$ cat config.mk
export PLATFORM = asap7
export DESIGN_NAME = check_sequence
export DESIGN_NICKNAME = d
export VERILOG_FILES = /design/src/rtl/check_sequence.sv
export SDC_FILE = /design/constraint.sdc
export NUM_CORES = 1
export LEC_CHECK = 0
export ABC_CLOCK_PERIOD_IN_PS = 480
export BUFFER_PORTS_ARGS = -buffer_cell BUFx3_ASAP7_75t_R
export CORE_ASPECT_RATIO = 0.9
export CORE_MARGIN = 1
export CORE_UTILIZATION = 50
export CORNER = WC
export CTS_CLUSTER_SIZE = 25
export DETAILED_ROUTE_END_ITERATION = 7
export PLACE_DENSITY = 0.77
export RECOVER_POWER = 50
export SLEW_MARGIN = 20
export SYNTH_ARGS = -nofsm -noshare
export SYNTH_HDL_FRONTEND = slang
export SYNTH_SLANG_ARGS = --single-unit
$ cat constraint.sdc
# times in ps, capacitances in fF
create_clock -name clock -period 480 [get_ports clock]
set_input_delay 96 -clock clock [delete_from_list [all_inputs] [get_ports clock]]
set_output_delay 96 -clock clock [all_outputs]
set_load 2 [all_outputs]
$ cat src/rtl/check_sequence.sv
// rtl/check_sequence.sv - replays a stored move sequence against debounced player key presses
//
// Walks moves 0..level of a one-hot move memory. For each move it reads the
// memory, waits for a press, compares it with the stored move and then waits
// for all buttons to be released. It ends with a one-cycle pass or fail pulse.
//
// Optional feature macro: CHECK_TIMEOUT_EN
//   When defined, a move that sees no press for TIMEOUT_CYCLES cycles fails.
//   When undefined, no counter exists and the check waits indefinitely.
//
// Ports
//   clock     in   system clock, rising edge
//   reset     in   synchronous, active-low reset
//   start     in   begin a check; sampled only while idle
//   level     in   [2:0] index of last stored move; latched on accepted start
//   keys      in   [3:0] debounced buttons, active-high
//   addressR  out  [4:0] move-memory read address, always {2'b00, moveNum}
//   qR        in   [3:0] move-memory read data, valid one cycle after addressR
//   moveNum   out  [2:0] index of the move being checked
//   busy      out  high whenever a check is in progress
//   pass      out  one-cycle pulse: every move matched
//   fail      out  one-cycle pulse: wrong press or timeout
module check_sequence #(
  parameter logic [25:0] TIMEOUT_CYCLES = 26'd50_000_000
) (
  input  logic       clock,
  input  logic       reset,
  input  logic       start,
  input  logic [2:0] level,
  input  logic [3:0] keys,
  output logic [4:0] addressR,
  input  logic [3:0] qR,
  output logic [2:0] moveNum,
  output logic       busy,
  output logic       pass,
  output logic       fail
);

  typedef enum logic [2:0] {
    S_IDLE,
    S_ARM,
    S_READ,
    S_MEM,
    S_WAIT_PRESS,
    S_WAIT_RELEASE,
    S_PASS,
    S_FAIL
  } state_t;

  state_t     state;
  state_t     state_next;
  logic [2:0] level_q;
  logic [2:0] move_q;
  logic [3:0] expected;
  logic       keys_idle;
  logic       last_move;

  assign keys_idle = (keys == 4'b0000);
  assign last_move = (move_q == level_q);

`ifdef CHECK_TIMEOUT_EN
  logic [25:0] wait_count;
  logic        timed_out;

  // Counter value k is reached in the (k+1)th cycle of waiting, so the
  // last idle cycle is the one where it reads TIMEOUT_CYCLES-1.
  assign timed_out = (wait_count == TIMEOUT_CYCLES - 26'd1);
`endif

  always_comb begin
    state_next = state;
    case (state)
      S_IDLE: begin
        if (start) state_next = S_ARM;
      end
      S_ARM: begin
        // Buttons still held from before the start are never taken as a press.
        if (keys_idle) state_next = S_READ;
      end
      S_READ: begin
        state_next = S_MEM;
      end
      S_MEM: begin
        state_next = S_WAIT_PRESS;
      end
      S_WAIT_PRESS: begin
        // keys==0 is tested first so an empty (all-zero) memory word cannot
        // be matched by simply not pressing anything.
        if (keys_idle) begin
`ifdef CHECK_TIMEOUT_EN
          if (timed_out) state_next = S_FAIL;
`endif
        end else if (keys == expected) begin
          state_next = S_WAIT_RELEASE;
        end else begin
          state_next = S_FAIL;
        end
      end
      S_WAIT_RELEASE: begin
        if (keys_idle) state_next = last_move ? S_PASS : S_READ;
      end
      S_PASS: begin
        state_next = S_IDLE;
      end
      S_FAIL: begin
        state_next = S_IDLE;
      end
      default: begin
        state_next = S_IDLE;
      end
    endcase
  end

  always_ff @(posedge clock) begin
    if (!reset) begin
      state    <= S_IDLE;
      level_q  <= 3'd0;
      move_q   <= 3'd0;
      expected <= 4'b0000;
`ifdef CHECK_TIMEOUT_EN
      wait_count <= 26'd0;
`endif
    end else begin
      state <= state_next;
      if (state == S_IDLE && start) begin
        level_q <= level;
        move_q  <= 3'd0;
      end
      if (state == S_MEM) begin
        expected <= qR;
      end
      // Never increments past the latched level, so level 7 ends at 7.
      if (state == S_WAIT_RELEASE && keys_idle && !last_move) begin
        move_q <= move_q + 3'd1;
      end
`ifdef CHECK_TIMEOUT_EN
      if (state == S_MEM) begin
        wait_count <= 26'd0;
      end else if (state == S_WAIT_PRESS) begin
        wait_count <= wait_count + 26'd1;
      end
`endif
    end
  end

  assign addressR = {2'b00, move_q};
  assign moveNum  = move_q;
  assign busy     = (state != S_IDLE);
  assign pass     = (state == S_PASS);
  assign fail     = (state == S_FAIL);

endmodule

==> flow_summary.yaml, run 1 <==
global_route:
  grt_max_degree: 14
  grt_pass1_wl_um: 330
  grt_usage_pct: 5.63
  grt_pass1_vias: 816
  overflow: 0
finish:
  stdcell_count: 140
  drive_gt1_share_pct: 48.1
  finish.utilization_pct: 63.0
  synthToLayoutAreaGrowth_pct: 16.6
  nets: 123
  n_antenna_cell: 0
drt:
  routed-wl-m3_um: 79
  vias_per_cell: 5.77
  drt-m2-wl_um: 72
  drc: 0
  wl_m4_um: 14
  drt-total-wl_um: 183
  dr.first_iter.drc_count: 30
  wire_per_inst_um: 1.31
  vias: 808
  ant_nets: 0
  firstDrtPassIters: 3
  routed.top_layer: "M5"
place:
  io_buffers: 22
  hpwl_um: 146
  dp_cells: 136
  gp_congestion: 0.470
critical_path:
  reg2reg_from: "state[1]$_SDFFE_PN0P_"
  start_kind: "flop"
  cp_data_required_time_ps: 384
  worstSetupPathType: "reg2out"
  reg2reg_slack_ps: 116
  crit_path_end_kind: "output port"
  cp_max_fo: 8
  r2r_end: "moveNum[0]$_SDFFE_PN0P_"
  ff2ff_path_depth: 4
  critical_path_arrival_ps: 303
  cp-startpoint: "state[1]$_SDFFE_PN0P_"
synthesis:
  synth_cell_types: 24
  yosys-top-cells-area: "DFFHQNx1, OA211x2, BUFx2"
  async_flop_share_pct: 0
  synth_area_leader_cell: "DFFHQNx1"
  avgSynthCellArea_um2: 0.120
  synth_seq_cells: 13
  synth_top_area_share_pct: 32.0
  postSynth.topFlopCell: "DFFHQNx1"
  netlist_instances: 99
  yosysWarnings: 1
  synth_seq_area_share_pct: 32.0
  synth_area_um2: 11.9
  synth_common_cells: "BUFx2, DFFHQNx1, INVx1, OA211x2, NAND2x1"
  synth_most_common_cell: "BUFx2"
clock_network:
  cts-resized-gates: 0
  max-clock-path-buffers: 2
  tritoncts: "done"
  hold_buffers: 0
  cts-buffers-inserted: 3
  clk_pin_slew_worst_paths_ps: 39
  ctsRootBufferMaster: "BUFx2"
  htreeDepth: 1
  clk_latency_ps: 63
  clock-sinks: 13
  post-cts-setup-buffers: 0
sta:
  min_period_over_period_pct: 83.2
  tightest_slew_ps: 117
  rsz0062_at_grt: "false"
  fin_setup_tns_ps: 0
  relSlewSlack_pct: 63.5
  period_minus_slack_ps: 399
  fmax_mhz: 2500
  skew_ps: 5.11
  hold_violations: 0
  setup_violations: 0
  holdWs_ps: 70.9
  finalMaxSlewViolations: 0
floorplan:
  die_area_um2: 47.2
  rows: 16
  dieWidth_um: 7.13
  ioPinCount: 25
  initial_core_util_pct: 54.1
  die_y_um: 6.62
  core_area_um2: 21.9
power_and_ir_drop:
  switching_power_uw: 16.8
  total_leakage_power_nw: 177
  p_comb_share_pct: 23.1
  switching_share_pct: 25.7
  p_int_uw: 48.2
  power_density_nw_per_um2: 4710
  vdd_drop_max_mv: 2.92
  total_power_uw: 65.1
  clockPowerShare_pct: 31.1
  pwr-share-seq_pct: 45.8
min_path:
  hold-path-endpoint: "state[2]$_SDFFE_PN0P_"
  whs_path_depth: 2
  hp-class: "in2reg"
  min_from: "reset"
job:
  maxCapViolations: 0
run_status:
  status: "finished, final reports clean"
[registers in the layout, indices dropped and copies added (netlist names)]
| register | cells |
|---|---|
| expected | 4 |
| level_q | 3 |
| moveNum | 3 |
| state | 3 |
[worst max-delay path, stage by stage (launching register included)]
cell and delay [ps]:
DFFHQNx1 117, INVx1 49, AND3x1 45, BUFx3 30
[power by group through the flow]
stage               logic [mW]  clock network (mW)  registers [mW]
floorplan               0.0141                   0          0.0300
global placement        0.0148                   0          0.0309
detailed placement      0.0150                   0          0.0309
CTS                     0.0151              0.0206          0.0298
global route            0.0159              0.0216          0.0301
finish                  0.0150              0.0202          0.0299
[metrics by stage]
stage / instance area (µm²) / setup WS, ps
global placement: 13.4 / 80.8
floorplan: 11.9 / 87.8
global route: 13.8 / 65.1
detailed placement: 13.4 / 77.1
CTS: 13.9 / 79.4
finish: 13.8 / 80.6
[per-layer routing]
layer  GRT usage [%]  vias up
M1                 -      336
M2              11.7      413
M3              9.61       38
M4              2.94       21
M5              3.72        0
M6                 0        0
M7                 0        -
[cell usage in the layout, fill, tap and decap left out, types with 2 or more instances in the layout]
master and instances:
AND2x2 2, OA211x2 11, BUFx3 20, NOR2x1 2, NAND2x1 8, AND3x1 3
BUFx2 5, NOR3x1 2, OR3x1 4, AO21x1 5, INVx1 11, OR4x1 3
TIELOx1 2, XNOR2x2 7, DFFHQNx1 13
[how the worst max path moves through the flow]
stage / endpoint / slack [ps]
final: pass / 81
after global routing: pass / 65
after CTS: pass / 79
after detailed placement: moveNum[1]$_SDFFE_PN0P_ / 77
after global placement: moveNum[1]$_SDFFE_PN0P_ / 81
after floorplan: moveNum[0]$_SDFFE_PN0P_ / 88
[area by class of cell]
class | count | area, µm²
inverters | 12 | 0.539
well taps | 32 | 0.933
tie cells | 2 | 0.0875
repair buffers | 22 | 1.90
flip-flops and latches | 13 | 3.79
clock buffers | 4 | 0.423
fillers | 115 | 8.11
multi-input cells | 55 | 6.15
[cells by family after synthesis]
kind of cell,after synthesis,synth area share (%)
other cells,1,0.369
xor+xnor,8,10.8
buf+inv,30,15.7
simple gates,27,22.0
flops,13,32.0
compound gates,20,19.1
No activity file was read; power rests on OpenSTA's default activity.
==> run 2: changes to the inputs <==
--- a/config.mk
+++ b/config.mk
@@ -5,15 +5,16 @@
 export SDC_FILE = /design/constraint.sdc
 export NUM_CORES = 1
 export LEC_CHECK = 0
-export ABC_CLOCK_PERIOD_IN_PS = 480
+export ABC_AREA = 1
+export ABC_CLOCK_PERIOD_IN_PS = 360
 export BUFFER_PORTS_ARGS = -buffer_cell BUFx3_ASAP7_75t_R
 export CORE_ASPECT_RATIO = 0.9
 export CORE_MARGIN = 1
-export CORE_UTILIZATION = 50
+export CORE_UTILIZATION = 48
 export CORNER = WC
 export CTS_CLUSTER_SIZE = 25
 export DETAILED_ROUTE_END_ITERATION = 7
-export PLACE_DENSITY = 0.77
+export PLACE_DENSITY = 0.76
 export RECOVER_POWER = 50
 export SLEW_MARGIN = 20
 export SYNTH_ARGS = -nofsm -noshare
==> constraint.sdc (replaced) <==
# times in ps, capacitances in fF
create_clock -name clock -period 360 [get_ports clock]
set_input_delay 72 -clock clock [delete_from_list [all_inputs] [get_ports clock]]
set_output_delay 72 -clock clock [all_outputs]
set_load 2 [all_outputs]
==> run 2 against run 1 <==
Against the previous run: die area increased by 14%; critical endpoint is now fail; hold slack got worse by 22 ps; register-to-register slack worse by 98 ps; largest power group is now combinational cells.
==> flow_summary.yaml, run 2 <==
run_status:
  status: "finished, final reports clean"
sta:
  hold_violations: 0
  relSlewSlack_pct: 69.2
  rsz0062_at_grt: "true"
  fmax_mhz: 2820
  setup_violations: 0
  skew_ps: 4.52
  holdWs_ps: 48.6
  finalMaxSlewViolations: 0
  period_minus_slack_ps: 355
  min_period_over_period_pct: 98.6
  tightest_slew_ps: 98.7
critical_path:
  critical_path_arrival_ps: 283
  crit_path_end_kind: "output port"
  start_kind: "flop"
  ff2ff_path_depth: 7
  reg2reg_from: "state[1]$_SDFFE_PN0P_"
  worstSetupPathType: "reg2out"
  critPathCapture: "fail"
  reg2reg_slack_ps: 18
  cp-startpoint: "state[1]$_SDFFE_PN0P_"
  r2r_end: "level_q[0]$_SDFFE_PN0P_"
  cp_data_required_time_ps: 288
  cp_max_fo: 6
finish:
  layout.area.seq_um2: 3.79
  n_antenna_cell: 0
  regMostFlops: "expected"
  final_cell_area_um2: 16.6
  layout_common_cells: "BUFx3, BUFx2, NOR2x1, DFFHQNx1, INVx1"
  layout_commonest_cell: "BUFx3"
  fillers: 139
  nets: 149
  largest_reg_flops: 4
  stdcell_count: 170
  synthToLayoutAreaGrowth_pct: 20.8
  multiInputGateArea_um2: 7.95
  drive_gt1_share_pct: 49.3
place:
  hpwl_um: 186
  gp_congestion: 0.468
  dp_cells: 160
  post_dp_cell_area_um2: 15.7
  io_buffers: 22
clock_network:
  cts-buffers-inserted: 3
  tritoncts: "done"
  clk_pin_slew_worst_paths_ps: 40
  hold_buffers: 0
  max-clock-path-buffers: 2
  clk_latency_ps: 63
  htreeDepth: 1
  ctsRootBufferMaster: "BUFx2"
  clock-sinks: 13
synthesis:
  async_flop_share_pct: 0
  yosys-top-cells-area: "DFFHQNx1, NOR2x1, XNOR2x2"
  synth_area_leader_cell: "DFFHQNx1"
  netlist_instances: 111
  synth_top_area_share_pct: 27.6
  synth_seq_cells: 13
  synth_common_cells: "DFFHQNx1, NOR2x1, INVx1"
  postSynth.topFlopCell: "DFFHQNx1"
  synth_seq_area_share_pct: 27.6
  synth_area_um2: 13.7
  yosysWarnings: 1
  synth_cell_types: 26
  avgSynthCellArea_um2: 0.124
drt:
  vias: 941
  ant_nets: 0
  dr.first_iter.drc_count: 20
  drc: 0
  wire_per_inst_um: 1.32
  firstDrtPassIters: 2
  vias_per_cell: 5.54
  drt-total-wl_um: 225
min_path:
  min_from: "reset"
  whs_path_depth: 3
  hp-class: "in2reg"
floorplan:
  rows: 18
  initial_core_util_pct: 50.8
  die_area_um2: 54.0
  ioPinCount: 25
  die_y_um: 7.07
  core_area_um2: 27.0
  dieWidth_um: 7.64
power_and_ir_drop:
  vdd_drop_max_mv: 6.16
  total_power_uw: 180
  power_density_nw_per_um2: 10900
  total_leakage_power_nw: 209
global_route:
  grt_usage_pct: 5.34
  grt_pass1_wl_um: 376
  grt_max_degree: 13
  overflow: 0
  grt_pass1_vias: 898
job:
  maxCapViolations: 0
-- run 2: cell types whose count changed after synthesis, sizes merged, moves of 2 or more --
cell   previous run  this run
NOR2              2        14
AOI21             0         7
BUF              18        14
OA211            11         7
AO21              5         2
NAND2             8        11
OAI21             0         3
OR4               4         1
XOR2              1         4
AND2              2         4
AND3              3         1
INV              12        14
NAND3             0         2
NOR3              2         0
-- run 2: stage by stage --
step	setup TNS [ps]	util [%]	worst slack (ps)
global route	-14.4	61.3	-8.14
floorplan	0	-	32.3
global placement	0	58.1	39.8
detailed placement	0	58.1	32.9
finish	0	61.3	5.10
CTS	0	60.8	5.42
-- run 2: what timing repair did --
| item | in CTS | in global routing |
|---|---|---|
| setup buffers | 3 | 3 |
| endpoints found under the setup margin | 2 | 3 |
| gates cloned | 0 | 0 |
| gates resized for setup | 1 | 0 |
-- run 2: critical path, stage by stage, from the launching register on --
cell and delay [ps]:
DFFHQNx1 93, INVx2 34, NAND2x2 39, NOR2x1 22
BUFx3 32
-- run 2: per-layer routing --
layer  global-route usage, %  share of wire, %  routed length (µm)
M7                         0                 0                   0
M6                         0                 0                   0
M5                      2.05               4.9                  11
M4                      2.52               9.3                  21
M3                      9.65                44                  98
M2                      12.1                42                  94
-- run 2: how the worst min path moves through the flow --
| stage | to | slack [ps] |
|---|---|---|
| 6_report | state[2]$_SDFFE_PN0P_ | 49 |
| 5_1_grt | state[2]$_SDFFE_PN0P_ | 45 |
| 4_1_cts | state[2]$_SDFFE_PN0P_ | 46 |
| 2_1_floorplan | moveNum[2]$_SDFFE_PN0P_ | 80 |
| 3_5_place_dp | state[2]$_SDFFE_PN0P_ | 121 |
| 3_3_place_gp | state[2]$_SDFFE_PN0P_ | 122 |
-- run 2: cells by family after synthesis --
family	count (synthesis)	share of synthesized area, %
other	1	0.319
AOI/OAI and AO/OA	22	19.2
DFF	13	27.6
buffers and inverters	28	14.6
and+or+nand+nor	37	26.6
xor gates and xnor gates	10	11.7
-- run 2: final cells by class --
class,count,share of cell area [%]
multi-input cells,69,47.9
flip-flops and latches,13,22.9
repair buffers,32,15.9
well taps,36,6.33
inverters,14,3.87
clock buffers,4,2.55
tie cells,2,0.528
-- run 2: power breakdown --
group	internal, mW	switching, mW	leakage [nW]	total (mW)
clock	0.0157	0.0119	7.07	0.0276
sequential	0.0480	0.00601	34.3	0.0541
combinational	0.0478	0.0505	167	0.0984
total	0.112	0.0683	209	0.180
==> run 3: changes to the inputs <==
--- a/config.mk
+++ b/config.mk
@@ -6,7 +6,7 @@
 export NUM_CORES = 1
 export LEC_CHECK = 0
 export ABC_AREA = 1
-export ABC_CLOCK_PERIOD_IN_PS = 360
+export ABC_CLOCK_PERIOD_IN_PS = 285
 export BUFFER_PORTS_ARGS = -buffer_cell BUFx3_ASAP7_75t_R
 export CORE_ASPECT_RATIO = 0.9
 export CORE_MARGIN = 1
==> constraint.sdc (replaced) <==
# times in ps, capacitances in fF
create_clock -name clock -period 285 [get_ports clock]
set_input_delay 57 -clock clock [delete_from_list [all_inputs] [get_ports clock]]
set_output_delay 57 -clock clock [all_outputs]
set_load 2 [all_outputs]
==> run 3 against run 2 <==
Against the previous run: largest power group unchanged; the run now ends with setup timing unresolved; non-clock buffer count up 40; critical path type unchanged; die area unchanged; hold slack worse by 18 ps; total power rose by 56%; register-to-register slack got worse by 80 ps; combinational power up 89%; cell area is 27% higher.
==> flow_summary.yaml, run 3 (synthesis gave the netlist of run 2 again) <==
run_status:
  status: "finished with violations"
  violations: "setup timing"
floorplan:
  initial_core_util_pct: 50.8
  dieWidth_um: 7.64
  die_area_um2: 54.0
  core_area_um2: 27.0
  rows: 18
  die_y_um: 7.07
  ioPinCount: 25
place:
  post_dp_cell_area_um2: 17.5
  io_buffers: 22
  hpwl_um: 202
  preCtsSetupSlack_ps: -18.7
  gp_congestion: 0.476
power_and_ir_drop:
  power_density_nw_per_um2: 13300
  total_leakage_power_nw: 341
  vdd_drop_max_mv: 9.46
  total_power_uw: 281
finish:
  layout_common_cells: "BUFx2, BUFx3, BUFx6f"
  synthToLayoutAreaGrowth_pct: 53.8
  drive_gt1_share_pct: 64.4
  n_antenna_cell: 0
  layout.area.seq_um2: 3.79
  regMostFlops: "expected"
  nets: 189
  largest_reg_flops: 4
  final_cell_area_um2: 21.1
  fillers: 132
  multiInputGateArea_um2: 8.11
critical_path:
  r2r_end: "level_q[2]$_SDFFE_PN0P_"
  crit_slowest_cell: "DFFHQNx1"
  ff2ff_path_depth: 9
  start_kind: "flop"
  crit_path_frequent_cell: "BUFx3"
  critical_path_arrival_ps: 292
  crit_chain: "BUFx3, AND2x4, NAND2x2, BUFx3, BUFx6f"
  cp_max_fo: 2
  reg2reg_slack_ps: -61
  cp_data_required_time_ps: 228
  worstSetupPathType: "reg2out"
  crit_path_end_kind: "output port"
  max_stage_delay_ps: 93
  reg2reg_from: "state[1]$_SDFFE_PN0P_"
drt:
  vias: 1141
  drt-total-wl_um: 296
  ant_nets: 0
  firstDrtPassIters: 2
  wire_per_inst_um: 1.41
  dr.first_iter.drc_count: 19
  vias_per_cell: 5.43
  drc: 0
global_route:
  grt_max_degree: 13
  grt_usage_pct: 6.83
  grt_pass1_wl_um: 458
  grt_pass1_vias: 1145
  overflow: 0
sta:
  relSlewSlack_pct: 79.3
  fmax_mhz: 2870
  hold_violations: 0
  rsz0062_at_grt: "true"
  finalMaxSlewViolations: 0
  fin_ws_ps: -63.9
  min_period_over_period_pct: 122
  setup_violations: 20
  tightest_slew_ps: 66.3
  period_minus_slack_ps: 349
  skew_ps: 4.28
  fin_setup_tns_ps: -665
clock_network:
  hold_buffers: 0
  tritoncts: "done"
  cts-buffers-inserted: 3
  clk_latency_ps: 63
  clk_pin_slew_worst_paths_ps: 39
  clock-sinks: 13
  htreeDepth: 1
  ctsRootBufferMaster: "BUFx2"
  max-clock-path-buffers: 2
min_path:
  hold-path-endpoint: "state[2]$_SDFFE_PN0P_"
  min_from: "reset"
  hp-class: "in2reg"
  whs_path_depth: 3
job:
  maxCapViolations: 0
-- run 3: changes by cell type in the layout (fill, tap and decap cells not counted), moves of 2 or more --
cell / change
INVx1: -5
BUFx6f: +15
BUFx2: +16
BUFx3: +9
INVx2: +2
-- run 3: worst max path at each step --
stage | from | endpoint | slack [ps]
detailed placement | state[1]$_SDFFE_PN0P_ | state[0]$_SDFFE_PN0P_ | -19
finish | state[1]$_SDFFE_PN0P_ | busy | -64
global route | state[1]$_SDFFE_PN0P_ | busy | -74
global placement | state[1]$_SDFFE_PN0P_ | expected[2]$_SDFFE_PN0P_ | -14
CTS | state[1]$_SDFFE_PN0P_ | busy | -67
floorplan | state[0]$_SDFFE_PN0P_ | level_q[1]$_SDFFE_PN0P_ | -43
-- run 3: timing repair --
action                     in CTS  in global routing
pin swaps                       2                 12
gates resized for setup        27                 18
setup endpoints to repair      22                 22
hold endpoints to repair        0                  0
setup buffers                  15                  8
-- run 3: stage by stage --
step                hold slack (ps)  instances  util [%]
finish                         30.2        210      78.0
global route                   27.9        210      78.0
CTS                            29.5        202      73.0
detailed placement              106        183      64.8
global placement                105        183      64.8
floorplan                      65.4        112         -
-- run 3: power by group --
part | total [mW] | internal, mW | leakage, nW | switching, mW
clock network | 0.0257 | 0.0111 | 3.77 | 0.0146
registers | 0.0694 | 0.0607 | 34.3 | 0.00866
logic | 0.186 | 0.107 | 303 | 0.0784
total | 0.281 | 0.179 | 341 | 0.102
-- run 3: cell type report --
cell class	instances	share of cell area, %
clock buffer	4	1.38
tie	2	0.415
multi-input combinational	69	38.4
sequential	13	18.0
timing repair buffer	72	33.0
inverter	14	3.80
tap	36	4.98
-- run 3: routing by layer --
layer  global-route usage, %  routed length [µm]  vias up
M3                      14.4                 149       55
M5                      4.09                  18        0
M2                      12.6                 104      600
M7                         0                   0        -
M4                      2.22                  23       19
M1                         -                   -      467
M6                         0                   0        0
-- run 3: critical path: cells and delay by family (launching register included) --
kind                   cells  cell delay (ps)
buffers and inverters      3               88
DFF                        1               93
and+or+nand+nor            2               47
